### config.mk
export PLATFORM = ihp-sg13g2
export DESIGN_NAME = spi_regfile_peripheral
export DESIGN_NICKNAME = d
export VERILOG_FILES = /design/src/rtl/spi_regfile_peripheral.sv
export SDC_FILE = /design/constraint.sdc
export NUM_CORES = 1
export LEC_CHECK = 0
export ABC_CLOCK_PERIOD_IN_PS = 2700
export BUFFER_PORTS_ARGS = -buffer_cell sg13g2_buf_2
export CAP_MARGIN = 20
export CORE_MARGIN = 35
export CORE_UTILIZATION = 25
export DETAILED_ROUTE_END_ITERATION = 6
export HOLD_SLACK_MARGIN = 0.03
export SYNTH_ARGS = -nofsm -noshare
export SYNTH_HDL_FRONTEND = slang
export SYNTH_SLANG_ARGS = --single-unit
export TNS_END_PERCENT = 20
### constraint.sdc
create_clock -name clk -period 2.7 [get_ports clk]
set_input_delay 0.27 -clock clk [delete_from_list [all_inputs] [get_ports clk]]
set_output_delay 0.27 -clock clk [all_outputs]
set_load 0.02 [all_outputs]
### src/rtl/spi_regfile_peripheral.sv
`timescale 1ns/1ps
`default_nettype none
// ============================================================================
// Module      : spi_regfile_peripheral
// Description : SPI target giving read/write access to a register file of
//               NUM_REGS x DATA_W bits. Writes commit atomically when nCS
//               rises. Bad frames are rejected with a frame_err pulse.
//               The SPI mode is set by CPOL/CPHA.
// Revision    : 1.0 - initial release
// ============================================================================
module spi_regfile_peripheral #(
    parameter int NUM_REGS    = 5,
    parameter int DATA_W      = 8,
    parameter int ADDR_W      = 7,
    parameter int CPOL        = 0,
    parameter int CPHA        = 0,
    parameter int SYNC_STAGES = 2
) (
    input  logic                         clk,
    input  logic                         rst_n,
    input  logic                         sclk,
    input  logic                         copi,
    input  logic                         ncs,
    output logic                         cipo,
    output logic                         cipo_oe,
    output logic [NUM_REGS*DATA_W-1:0]   regs_flat,
    output logic                         wr_strobe,
    output logic [ADDR_W-1:0]            wr_addr,
    output logic                         frame_err
);

    localparam int FRAME_W = 1 + ADDR_W + DATA_W;
    localparam int CMD_W   = 1 + ADDR_W;
    localparam int CNT_W   = $clog2(FRAME_W + 1);

    // Data is sampled on the rising SCLK edge in modes 0 and 3.
    localparam bit SAMPLE_ON_RISE = (((CPOL + CPHA) % 2) == 0);
    localparam logic SCLK_IDLE    = (CPOL != 0);

    localparam logic [ADDR_W:0] NUM_REGS_EXT = (ADDR_W + 1)'(NUM_REGS);

    localparam logic [1:0] ST_IDLE = 2'd0;
    localparam logic [1:0] ST_CMD  = 2'd1;
    localparam logic [1:0] ST_DATA = 2'd2;
    localparam logic [1:0] ST_FULL = 2'd3;

    // ------------------------------------------------------------------------
    // Input synchronisers and edge detection
    // ------------------------------------------------------------------------
    logic [SYNC_STAGES-1:0] sclk_sync_q;
    logic [SYNC_STAGES-1:0] ncs_sync_q;
    logic [SYNC_STAGES-1:0] copi_sync_q;
    logic                   sclk_prev_q;
    logic                   ncs_prev_q;
    logic [SYNC_STAGES:0]   flush_q;
    logic                   armed_q;

    // Shift the asynchronous pins through the synchroniser chains; one
    // extra flop behind the last stage provides the edge reference.
    always_ff @(posedge clk or negedge rst_n) begin
        if (!rst_n) begin
            sclk_sync_q <= {SYNC_STAGES{SCLK_IDLE}};
            ncs_sync_q  <= '1;
            copi_sync_q <= '0;
            sclk_prev_q <= SCLK_IDLE;
            ncs_prev_q  <= 1'b1;
        end else begin
            sclk_sync_q <= {sclk_sync_q[SYNC_STAGES-2:0], sclk};
            ncs_sync_q  <= {ncs_sync_q[SYNC_STAGES-2:0], ncs};
            copi_sync_q <= {copi_sync_q[SYNC_STAGES-2:0], copi};
            sclk_prev_q <= sclk_sync_q[SYNC_STAGES-1];
            ncs_prev_q  <= ncs_sync_q[SYNC_STAGES-1];
        end
    end

    logic sclk_s;
    logic ncs_s;
    logic copi_s;
    logic flushed;
    assign sclk_s  = sclk_sync_q[SYNC_STAGES-1];
    assign ncs_s   = ncs_sync_q[SYNC_STAGES-1];
    assign copi_s  = copi_sync_q[SYNC_STAGES-1];
    assign flushed = flush_q[SYNC_STAGES];

    // The reset values in the chains are not real pin levels. A new frame is
    // accepted only after a genuine high level on nCS has been seen. So a
    // frame in progress while reset is released is ignored until its end.
    always_ff @(posedge clk or negedge rst_n) begin
        if (!rst_n) begin
            flush_q <= '0;
            armed_q <= 1'b0;
        end else begin
            flush_q <= {flush_q[SYNC_STAGES-1:0], 1'b1};
            if (flushed && ncs_s) begin
                armed_q <= 1'b1;
            end
        end
    end

    logic sclk_rise;
    logic sclk_fall;
    logic sample_edge;
    logic shift_edge;
    logic ncs_fall;
    logic ncs_rise;
    assign sclk_rise   = sclk_s & ~sclk_prev_q;
    assign sclk_fall   = ~sclk_s & sclk_prev_q;
    assign sample_edge = (SAMPLE_ON_RISE ? sclk_rise : sclk_fall) & ~ncs_s;
    assign shift_edge  = (SAMPLE_ON_RISE ? sclk_fall : sclk_rise) & ~ncs_s;
    assign ncs_fall    = armed_q & ncs_prev_q & ~ncs_s;
    assign ncs_rise    = ncs_s & ~ncs_prev_q;

    // ------------------------------------------------------------------------
    // Frame receiver FSM
    // ------------------------------------------------------------------------
    logic [1:0]         state_q, state_d;
    logic [CNT_W-1:0]   cnt_q, cnt_d;
    logic [FRAME_W-1:0] shift_q, shift_d;
    logic               rw_q, rw_d;
    logic [ADDR_W-1:0]  addr_q, addr_d;
    logic               ovr_q, ovr_d;
    logic               load_tx;
    logic               commit;
    logic               err;
    logic               frame_ok;

    assign frame_ok = (cnt_q == CNT_W'(FRAME_W)) && !ovr_q
                      && ({1'b0, addr_q} < NUM_REGS_EXT);

    // Next-state logic: collect bits, latch the command, and judge the frame
    // when nCS rises.
    always_comb begin
        state_d = state_q;
        cnt_d   = cnt_q;
        shift_d = shift_q;
        rw_d    = rw_q;
        addr_d  = addr_q;
        ovr_d   = ovr_q;
        load_tx = 1'b0;
        commit  = 1'b0;
        err     = 1'b0;
        case (state_q)
            ST_IDLE: begin
                if (ncs_fall) begin
                    state_d = ST_CMD;
                    cnt_d   = '0;
                    shift_d = '0;
                    ovr_d   = 1'b0;
                end
            end
            default: begin
                if (ncs_rise) begin
                    state_d = ST_IDLE;
                    if (frame_ok) begin
                        commit = rw_q;
                    end else begin
                        err = 1'b1;
                    end
                end else if (sample_edge) begin
                    case (state_q)
                        ST_CMD: begin
                            shift_d = {shift_q[FRAME_W-2:0], copi_s};
                            cnt_d   = cnt_q + CNT_W'(1);
                            if (cnt_d == CNT_W'(CMD_W)) begin
                                rw_d    = shift_d[ADDR_W];
                                addr_d  = shift_d[ADDR_W-1:0];
                                state_d = ST_DATA;
                                load_tx = ~shift_d[ADDR_W];
                            end
                        end
                        ST_DATA: begin
                            shift_d = {shift_q[FRAME_W-2:0], copi_s};
                            cnt_d   = cnt_q + CNT_W'(1);
                            if (cnt_d == CNT_W'(FRAME_W)) begin
                                state_d = ST_FULL;
                            end
                        end
                        default: begin
                            ovr_d = 1'b1;
                        end
                    endcase
                end
            end
        endcase
    end

    // FSM and receive-path state registers.
    always_ff @(posedge clk or negedge rst_n) begin
        if (!rst_n) begin
            state_q <= ST_IDLE;
            cnt_q   <= '0;
            shift_q <= '0;
            rw_q    <= 1'b0;
            addr_q  <= '0;
            ovr_q   <= 1'b0;
        end else begin
            state_q <= state_d;
            cnt_q   <= cnt_d;
            shift_q <= shift_d;
            rw_q    <= rw_d;
            addr_q  <= addr_d;
            ovr_q   <= ovr_d;
        end
    end

    // ------------------------------------------------------------------------
    // Register file and commit reporting
    // ------------------------------------------------------------------------
    logic [DATA_W-1:0] regs_q [NUM_REGS];
    logic              wr_strobe_q;
    logic [ADDR_W-1:0] wr_addr_q;
    logic              frame_err_q;

    // Registers change only in the cycle after an accepted write frame ends.
    always_ff @(posedge clk or negedge rst_n) begin
        if (!rst_n) begin
            for (int i = 0; i < NUM_REGS; i++) begin
                regs_q[i] <= '0;
            end
            wr_strobe_q <= 1'b0;
            wr_addr_q   <= '0;
            frame_err_q <= 1'b0;
        end else begin
            wr_strobe_q <= commit;
            frame_err_q <= err;
            if (commit) begin
                wr_addr_q <= addr_q;
                for (int i = 0; i < NUM_REGS; i++) begin
                    if (addr_q == ADDR_W'(i)) begin
                        regs_q[i] <= shift_q[DATA_W-1:0];
                    end
                end
            end
        end
    end

    for (genvar gi = 0; gi < NUM_REGS; gi++) begin : g_regs_flat
        assign regs_flat[gi*DATA_W +: DATA_W] = regs_q[gi];
    end

    assign wr_strobe = wr_strobe_q;
    assign wr_addr   = wr_addr_q;
    assign frame_err = frame_err_q;

    // ------------------------------------------------------------------------
    // Read-back transmit path
    // ------------------------------------------------------------------------
    logic [DATA_W-1:0] rd_val;

    // An out-of-range address matches no entry and reads back as zero.
    always_comb begin
        rd_val = '0;
        for (int i = 0; i < NUM_REGS; i++) begin
            if (addr_d == ADDR_W'(i)) begin
                rd_val = regs_q[i];
            end
        end
    end

    logic [DATA_W-1:0] tx_q;
    logic              cipo_q;
    logic              cipo_oe_q;

    // Take a snapshot at the end of the command field, then shift it out MSB
    // first. Zeros fill in behind the data, so cipo stays low after the last bit.
    always_ff @(posedge clk or negedge rst_n) begin
        if (!rst_n) begin
            tx_q      <= '0;
            cipo_q    <= 1'b0;
            cipo_oe_q <= 1'b0;
        end else if (ncs_rise && (state_q != ST_IDLE)) begin
            tx_q      <= '0;
            cipo_q    <= 1'b0;
            cipo_oe_q <= 1'b0;
        end else if (load_tx) begin
            tx_q      <= rd_val;
            cipo_q    <= 1'b0;
            cipo_oe_q <= 1'b1;
        end else if (cipo_oe_q && shift_edge) begin
            cipo_q    <= tx_q[DATA_W-1];
            tx_q      <= {tx_q[DATA_W-2:0], 1'b0};
        end
    end

    assign cipo    = cipo_q;
    assign cipo_oe = cipo_oe_q;

endmodule
`default_nettype wire

Word level (Yosys, flattened, before mapping) --
Index checks and enable logic that the tools add are counted.
Storage, ports and cells: register bits after elaboration 95, input bits 5, output and inout port bits 51, logic and storage cells 135
Cells by class: $add $sub $neg 1, order comparisons 1, equality and inequality tests 18, muxes and demuxes 51, bitwise operators 14, reductions and logical operators 26
Operator list (number):
- $mux W8 | 13
- $mux W7 | 5
- $eq A7 B2 Y1 const B | 4
- $mux W5 | 5
- $mux W1 | 21
- $eq A7 B1 Y1 const B | 2
- $eq A7 B3 Y1 const B | 2
- $logic_not A7 Y1 | 2
- $mux W2 | 6
- $eq A5 B5 Y1 const B | 2
- $reduce_and A2 Y1 | 5
- $reduce_and A5 Y1 | 2
- $reduce_and A4 Y1 | 2
- $reduce_bool A2 Y1 | 4
- $and A1 B1 Y1 | 7
- $lt A7 B3 Y1 const B | 1
- $not A1 Y1 | 7
- $reduce_bool A3 Y1 | 2
- $add A5 B1 Y5 const B | 1
- $eq A5 B4 Y1 const B | 1
- $logic_and A1 B1 Y1 | 5
- $ne A2 B1 Y1 const B | 2
- $ne A4 B3 Y1 const B | 1
- $ne A4 B4 Y1 const B | 1
- 8 further kinds | 8

Longest topological paths before layout --
Gate-level depths: netlist of the first run.
depth in word-level cells 15, gate-level depth with buffers 10, depth with buffers taken out 6

Least setup slack after synthesis of the first run --
Ideal clock, no wire load.
path kind register -> register, start point register state_q[1], end point register regs_q, in the netlist regs_flat[32], arrival 1387 ps, path slack 1191 ps, stages on the path, launching flop included 10, clock period less this slack 1509 ps, path through dfrbpq_1 > buf_4 > or2_1 > buf_4 > and2_1 > and3_1 > buf_4 > inv_4 > nor4_2 > mux2_1
On the way: word-level cells in the longest chain between the ends 3
Ends and longest elaborated chain:
- from (decl) | RTL line 116 | logic [1:0] state_q, state_d;
- from (signal assigned) | RTL line 197 | state_q <= state_d;
- $logic_not A2 Y1 | RTL line 142 | case (state_q)
- $mux W1 | RTL line 142
- net commit | RTL line 123 | logic commit;
- $reduce_and A2 Y1 (no source line)
- to (signal, indexed assignment) | RTL line 230 | regs_q[i] <= shift_q[DATA_W-1:0];
- to (decl) | RTL line 209 | logic [DATA_W-1:0] regs_q [NUM_REGS];
The timed path passes the listed nets, and every way through them passes these cells. A chain may end at the register's enable or synchronous reset.

Worst setup path after layout of the first run --
start point register addr_q[4], end point register regs_q, in the netlist regs_flat[34]
On the way: word-level cells in the longest chain between the ends 6, elaborated cells on any way between the ends 7, those cells by class 1 x order compare; 1 x eq/ne; 3 x mux; 2 x reduce/logical
Ends and longest elaborated chain:
- from (decl) | RTL line 120 | logic [ADDR_W-1:0] addr_q, addr_d;
- from (signal assigned) | RTL line 201 | addr_q <= addr_d;
- $lt A7 B3 Y1 | RTL line 128 | && ({1'b0, addr_q} < NUM_REGS_EXT);
- $logic_and A1 B1 Y1 | RTL line 128
- $mux W1 | RTL line 154 | if (frame_ok) begin
- $mux W1 | RTL line 152 | if (ncs_rise) begin
- $mux W1 | RTL line 142
- $reduce_and A2 Y1 (no source line) *
Mark *: on every way between the ends. The rest lies on a longest branch, timed or not.

==> results of run 1 <==
-- layout by cell type, fill, tap and decap left out, types with 11 or more instances in the layout --
cell type and instances:
nor2_1 12, buf_2 56, nand2_1 46, buf_16 16
a221oi_1 16, and3_1 11, buf_1 36, inv_1 21
dfrbpq_1 95, o21ai_1 37, a21oi_1 26, mux2_1 47
-- worst paths after layout --
path                                 from        endpoint  slack, ns  cells after the start
max                             addr_q[4]   regs_flat[34]       0.83                      8
min reg2reg                copi_sync_q[0]  copi_sync_q[1]       0.19                      0
max reg2reg                     addr_q[4]   regs_flat[34]       0.83                      8
min in group asynchronous           rst_n      shift_q[1]       0.21                      1
min                                  sclk  sclk_sync_q[0]       0.07                      1
max in group asynchronous           rst_n   regs_flat[12]       1.80                      4
-- layer usage --
layer | up-vias | global-route usage (%) | part of all wire (%)
Metal1 | 1599 | - | -
Metal2 | 1443 | 9.482 | 55
Metal3 | 76 | 5.564 | 42
Metal4 | 0 | 0 | 2.9
Metal5 | - | 0 | 0
-- logic make-up after synthesis --
group	Yosys count
other cells	1
flops	95
compound gates	85
mux	47
simple gates	109
buf+inv	44
-- power by group through the flow --
| stage | logic [µW] | registers, µW | clock network, µW |
|---|---|---|---|
| floorplan | 52.0 | 1960 | 0 |
| global placement | 93.6 | 1970 | 0 |
| detailed placement | 97.4 | 1970 | 0 |
| CTS | 97.7 | 1950 | 1310 |
| global route | 110 | 1950 | 1360 |
| finish | 97.7 | 1950 | 1290 |
-- registers in the layout (all words and copies together) (netlist names), 2 cells and up --
| signal | flops |
|---|---|
| regs_flat | 40 |
| shift_q | 8 |
| tx_q | 8 |
| addr_q | 7 |
| wr_addr | 7 |
| cnt_q | 5 |
| flush_q | 3 |
| copi_sync_q | 2 |
| ncs_sync_q | 2 |
| sclk_sync_q | 2 |
| state_q | 2 |
-- cell type report --
type | count | share of cell area, %
flip-flops and latches | 95 | 51.31
clock inverters | 1 | 0.06001
clock buffers | 17 | 8.262
multi-input cells | 241 | 30.31
repair buffers | 93 | 8.662
tie cells | 1 | 0.08002
inverters | 21 | 1.320
-- stage by stage --
stage	setup slack [ns]	power (µW)
global placement	0.8636	2062
finish	0.8289	3343
floorplan	1.191	2017
CTS	0.8170	3357
global route	0.6375	3425
detailed placement	0.8207	2067
-- synthesized netlist by cell type, types with 3 or more instances --
library cell  instances  area share (%)
nor2b_1               8            0.94
nor2_1               12             1.1
nand2_1              46             4.3
mux2_1               47              11
buf_4                 3            0.56
dfrbpq_1             95              60
o21ai_1              37             4.3
nor4_2                4             1.1
buf_1                18             1.7
and4_1                3            0.56
a21oi_1              26             3.1
a221oi_1             16             3.0
inv_1                20             1.4
nand3_1               7            0.82
a21o_1                3            0.49
nand4_1               3            0.42
nand2b_1              3            0.35
and3_1               11             1.8
a22oi_1               3            0.42
-- worst reg2reg max path, delay by kind of cell (launching register included) --
kind	cells	stage delay (ns)
mux	1	0.19
buf+inv	3	0.51
simple gates	4	0.85
flops	1	0.18
==> impl_metrics.ini, run 1 <==
[status]
status = finished, violations left
violations = max-fanout violations

[setup_path]
crit_required_ns = 2.87
crit_fanout = 8
path_delay_family = simple AND/OR/NAND/NOR gates
worstPathCellList = nor4_2, and4_1, and3_1, buf_1, inv_4, nor4_2, buf_1, mux2_1
crit_path_max_incr_delay_ns = 0.29
cp-end-kind = register
critPathSlowestCell = nor4_2
cp-start-kind = register
cp.arrival_ns = 2.04
path_class = reg -> reg
crit_buf_inv = 3

[final_layout]
fin_cells = 469
fin_util_pct = 30.35
final_cell_area_um2 = 9070
final_nets = 475
area_delta_synth_final_pct = 17.46
fillers = 1933
drive_gt1_share_pct = 17.06
multi_input_area_um2 = 2749
diodes = 0
seqCellArea_um2 = 4654

[synthesis]
avgSynthCellArea_um2 = 20.27
synth_cell_type_count = 29
syn_area_um2 = 7722
synth_flop_cell = dfrbpq_1
ys_seq_area_share_pct = 60.27
syn_nets = 386
synth_cells = 381
synth_comb_area_leader = simple AND/OR/NAND/NOR gates
synth_warnings = 1
synthSimpleGateAreaFrac_pct = 13.23
synthXorXnorAreaFrac_pct = 0
synth_compound_area_share_pct = 11.32
synthMuxAreaShare_pct = 11.04
ys_seq_elements = 95

[clock_tree]
postCtsSetupBuffers = 0
h-tree-depth = 4
numCtsBuffers = 17
root_buffer = buf_8
cts_repair_resize_count = 0
clk_pin_slew_ns = 0.03
cts_tree = built
cts_sinks = 95
clk_latency_ns = 0.30
clk_path_buf_depth = 2
hold_buffers = 0

[sta]
timing.hold.ws_ns = 0.07290
tightest_slew_ns = 0.5584
setup-tns-final_ns = 0
finalHoldViolations = 0
setup_viol = 0
rsz0062_at_grt = no
fin_crit_sh_pct = 69.30
relSlewSlack_pct = 77.73
skew_ns = 0.01820
drv_fanout = 1
fmax_ghz = 0.5344
drv_slew = 0
period_needed_ns = 1.871

[route]
viasPerCell = 6.648
dr_wl_metal3_um = 7058
drc_errors = 0
drt-metal2-wl_um = 9163
firstDrtPassIters = 4
drt_iter0_drc = 173
metal4_wirelength_um = 488
wl_um = 16710
via_count = 3118
ant_nets = 0
wl_per_cell_um = 35.63

[pwr]
swShare_pct = 14.82
internal_power_uw = 2846
ir_drop_v = 0.002054
clkPwrFrac_pct = 38.7
p_switching_uw = 495.6
seqPwrFrac_pct = 58.4
p_leak_uw = 1.354
p_per_area_nw_per_um2 = 368.6
combPwrFrac_pct = 2.9

[placed_design]
gp_congestion = 0.5012
port_buffers = 55
dp_hpwl_um = 13210
postPlaceCellArea_um2 = 8299
dpl.cell_count = 450

[die]
initial_core_util_pct = 25.84
die_width_um = 245.8
io_pins = 56
core-area_um2 = 29880
die_area_um2 = 60390
dieHeight_um = 245.8
tap_cells = 0
rows = 45

[global_routing]
antenna_found_initial = 0
track_usage_pct = 3.662
grt_pass1_vias = 3194
grt_pass1_wl_um = 24590
grt_max_degree = 17
grt.overflow.total = 0

[min_path]
min_path_type = in -> reg

[job]
maxCapViolations = 0
No activity file was read; power rests on OpenSTA's default activity.
==> run 2: changes to the inputs <==
ABC_CLOCK_PERIOD_IN_PS = 1600   (was 2700)
clock period = 1.6 ns   (was 2.7 ns; I/O delays follow)
==> impl_metrics.ini, run 2 (same netlist as run 1, synthesis figures left out) <==
[sta]
finalHoldViolations = 0
rsz0062_at_grt = yes
fin_crit_sh_pct = 95.45
setup_ws_ns = 0.07284
fmax_ghz = 0.6548
setup_viol = 0
drv_slew = 0
timing.hold.ws_ns = 0.1318
skew_ns = 0.004791
drv_fanout = 1
tightest_slew_ns = 0.3161
relSlewSlack_pct = 87.39
period_needed_ns = 1.527
setup-tns-final_ns = 0

[final_layout]
fin_util_pct = 31.57
final_nets = 510
area_delta_synth_final_pct = 22.18
largest_reg_flops = 40
drive_gt1_share_pct = 19.05
final_cell_mix = 95 x dfrbpq_1, 62 x buf_2, 57 x buf_1, 47 x mux2_1, 46 x nand2_1
final_common_cell = dfrbpq_1
final_cell_area_um2 = 9435
diodes = 0

[global_routing]
grt.overflow.total = 0
grt_pass1_wl_um = 26450
grt_pass1_vias = 3477
track_usage_pct = 3.873
antenna_found_initial = 0
grt_max_degree = 17

[clock_tree]
clk_latency_ns = 0.29
numCtsBuffers = 17
root_buffer = buf_8
cts_tree = built
clk_path_buf_depth = 2
clk_pin_slew_ns = 0.03
h-tree-depth = 4
cts_sinks = 95

[status]
violations = max-fanout violations
status = finished, violations left

[route]
wl_um = 17720
wl_per_cell_um = 35.16
viasPerCell = 6.609
drc_errors = 0
ant_nets = 0
firstDrtPassIters = 4
metal4_wirelength_um = 646
via_count = 3331
drt-metal2-wl_um = 9696
drt_iter0_drc = 229
dr_wl_metal3_um = 7377

[setup_path]
path_class = reg -> reg
cp-end-kind = register
cp.arrival_ns = 1.70
worstPathCellList = nand3_1, or3_1, o21ai_1, a22oi_1, buf_1, a221oi_1, a21oi_1
critPathSlowestCell = dfrbpq_1
ff2ff_path_depth = 7
crit_path_max_incr_delay_ns = 0.23
cp-start-kind = register
crit_fanout = 7
crit_required_ns = 1.77

[job]
maxCapViolations = 0

[pwr]
p_switching_uw = 865.9
combPwrFrac_pct = 3.6
seqPwrFrac_pct = 57.8
p_leak_uw = 1.340
internal_power_uw = 4821
clkPwrFrac_pct = 38.7
p_per_area_nw_per_um2 = 602.9
ir_drop_v = 0.05512
swShare_pct = 15.22

[placed_design]
place_ws_ns = -0.03580
gp_congestion = 0.4995
port_buffers = 55
dp_hpwl_um = 13910
postPlaceCellArea_um2 = 8500

[die]
rows = 45
initial_core_util_pct = 25.84
die_width_um = 245.8
core-area_um2 = 29880
dieHeight_um = 245.8
io_pins = 56
tap_cells = 0
die_area_um2 = 60390

[min_path]
min_path_type = in -> async
-- run 2: final timing paths --
path,endpoint,startpoint,slack [ns]
max in group asynchronous,cnt_q[2],rst_n,0.92
hold reg to reg,ncs_sync_q[1],ncs_sync_q[0],0.20
setup reg to reg,tx_q[1],cnt_q[2],0.07
setup / recovery,tx_q[1],cnt_q[2],0.07
min in group clk,ncs_sync_q[1],ncs_sync_q[0],0.20
hold / removal,addr_q[6],rst_n,0.13
-- run 2: cell type report --
class	instances	area (µm²)
Tie cell	1	7.258
Fill cell	1908	20450
Multi-Input combinational cell	241	2778
Clock inverter	1	5.443
Timing Repair Buffer	128	1121
Inverter	21	119.8
Clock buffer	17	749.3
Sequential cell	95	4654
-- run 2: power by group through the flow --
stage | clock network [µW] | logic, µW | registers [µW]
after CTS | 2230 | 196 | 3280
after detailed placement | 0 | 190 | 3310
after floorplan | 0 | 87.8 | 3320
after global routing | 2310 | 227 | 3290
final | 2200 | 203 | 3290
after global placement | 0 | 182 | 3310
-- run 2: repair_timing --
item                                    CTS  global route
setup buffers                             0             9
hold endpoints to repair                  3             0
gates resized for setup                   1             9
endpoints found under the setup margin    5            33
hold buffers                              3             0
pin swaps                                 0             7
-- run 2: metal layers --
| layer | GRT usage [%] | vias up | part of all wire (%) |
|---|---|---|---|
| Metal1 | - | 1678 | - |
| Metal2 | 9.833 | 1561 | 55 |
| Metal3 | 5.926 | 92 | 42 |
| Metal4 | 0.1472 | 0 | 3.6 |
| Metal5 | 0 | - | 0 |
-- run 2: worst max-delay path: cells and delay by family (launching register included) --
kind            cells  cell delay [ns]
compound gates      4             0.65
buf+inv             1             0.18
flops               1             0.23
simple gates        2             0.35
-- run 2: through the flow --
stage | cells | power (µW)
after detailed placement | 474 | 3502
after floorplan | 381 | 3403
after global placement | 474 | 3493
after global routing | 504 | 5820
final | 504 | 5688
after CTS | 495 | 5705
==> run 3: changes to the inputs <==
CELL_PAD_IN_SITES_DETAIL_PLACEMENT = 0   (was not set)
CELL_PAD_IN_SITES_GLOBAL_PLACEMENT = 1   (was not set)
PLACE_DENSITY_LB_ADDON = 0.1   (was not set)
SETUP_SLACK_MARGIN = 0.1   (was not set)
==> impl_metrics.ini, run 3 (same netlist as run 1, synthesis figures left out) <==
[status]
status = finished, violations left
violations = max-fanout violations

[route]
via_count = 3264
ant_nets = 0
drt-metal2-wl_um = 10450
drt_iter0_drc = 144
dr_wl_metal3_um = 8422
metal4_wirelength_um = 239
viasPerCell = 6.241
wl_per_cell_um = 36.55
wl_um = 19120
firstDrtPassIters = 4
drc_errors = 0

[final_layout]
final_cell_mix = 90 x dfrbpq_1, 68 x buf_2, 68 x buf_1, 47 x mux2_1, 46 x nand2_1
largest_reg_flops = 40
final_nets = 529
final_cell_area_um2 = 9633
diodes = 0
final_common_cell = dfrbpq_1
area_delta_synth_final_pct = 24.74
drive_gt1_share_pct = 21.03

[clock_tree]
h-tree-depth = 4
cts_sinks = 95
clk_pin_slew_ns = 0.03
root_buffer = buf_8
numCtsBuffers = 17
cts_tree = built
clk_latency_ns = 0.30
clk_path_buf_depth = 2

[sta]
period_needed_ns = 1.439
fmax_ghz = 0.6948
finalHoldViolations = 0
fin_crit_sh_pct = 89.95
setup_viol = 0
drv_slew = 0
relSlewSlack_pct = 85.94
drv_fanout = 1
rsz0062_at_grt = yes
skew_ns = 0.003795
setup_ws_ns = 0.1608
tightest_slew_ns = 0.3525

[placed_design]
postPlaceCellArea_um2 = 8586
gp_congestion = 0.4832
dp_hpwl_um = 14920
place_ws_ns = -0.002249
port_buffers = 55

[die]
tap_cells = 0
die_area_um2 = 60390
die_width_um = 245.8
io_pins = 56
core-area_um2 = 29880
initial_core_util_pct = 25.84
rows = 45
dieHeight_um = 245.8

[setup_path]
path_class = reg -> reg
crit_fanout = 8
cp-end-kind = register
r2r_slack_ns = 0.16
cp-start-kind = register
cp.arrival_ns = 1.62
crit_required_ns = 1.78

[pwr]
ir_drop_v = 0.01279
p_leak_uw = 1.323
p_per_area_nw_per_um2 = 591.8
power.total_uw = 5701

[job]
maxCapViolations = 0

[global_routing]
grt.overflow.total = 0
grt_max_degree = 17
grt_pass1_wl_um = 28130
track_usage_pct = 4.288
antenna_found_initial = 0
grt_pass1_vias = 3554

[min_path]
min_path_type = reg -> reg
## run 3: worst paths after layout
check | depth (start not counted) | startpoint | endpoint
min | 0 | copi_sync_q[0] | copi_sync_q[1]
max in group asynchronous | 3 | rst_n | regs_flat[22]
min reg2reg | 0 | copi_sync_q[0] | copi_sync_q[1]
min in group asynchronous | 2 | rst_n | ovr_q
max | 8 | addr_q[5] | regs_flat[38]
max reg2reg | 8 | addr_q[5] | regs_flat[38]
## run 3: power breakdown
| group | internal (µW) | total [µW] | switching (µW) |
|---|---|---|---|
| sequential | 3270 | 3290 | 20.2 |
| clock | 1500 | 2210 | 707 |
| combinational | 65.5 | 209 | 144 |
## run 3: area by class of cell
| type | instances | area [µm²] |
|---|---|---|
| clock buffer | 17 | 749.3 |
| sequential | 95 | 4663 |
| tie | 1 | 7.258 |
| multi-input combinational | 241 | 2776 |
| inverter | 21 | 119.8 |
| fill | 1945 | 20250 |
| clock inverter | 1 | 5.443 |
| timing repair buffer | 147 | 1312 |
## run 3: per-stage QoR
stage                TNS [ns]  hold WS [ns]  utilization (%)  instances
finish                      0        0.1922            32.23        523
global route                0        0.1943            32.23        523
CTS                         0        0.1935            31.64        509
detailed placement  -0.002249        0.1855            28.73        483
global placement            0        0.1840            28.73        483
floorplan                   0        0.1836                -        381
## run 3: layer usage
layer | part of all wire (%) | global-route usage (%) | vias to the layer above
Metal1 | - | - | 1716
Metal5 | 0 | 0 | -
Metal3 | 44 | 6.824 | 35
Metal2 | 55 | 10.72 | 1513
Metal4 | 1.3 | 0 | 0
## run 3: repair_timing
action	CTS	global route
setup endpoints to repair	16	41
setup buffers	5	14
gates resized for setup	3	17
hold buffers	3	0
endpoints found under the hold margin	3	0
pin swaps	4	13
## run 3: worst max-delay path, cell delays in order (launching register included)
cell and delay, ns:
dfrbpq_1 0.18, nor4_2 0.18, and4_1 0.21, and3_1 0.18, inv_4 0.06, nor4_2 0.11, buf_2 0.13, buf_8 0.11
mux2_1 0.16
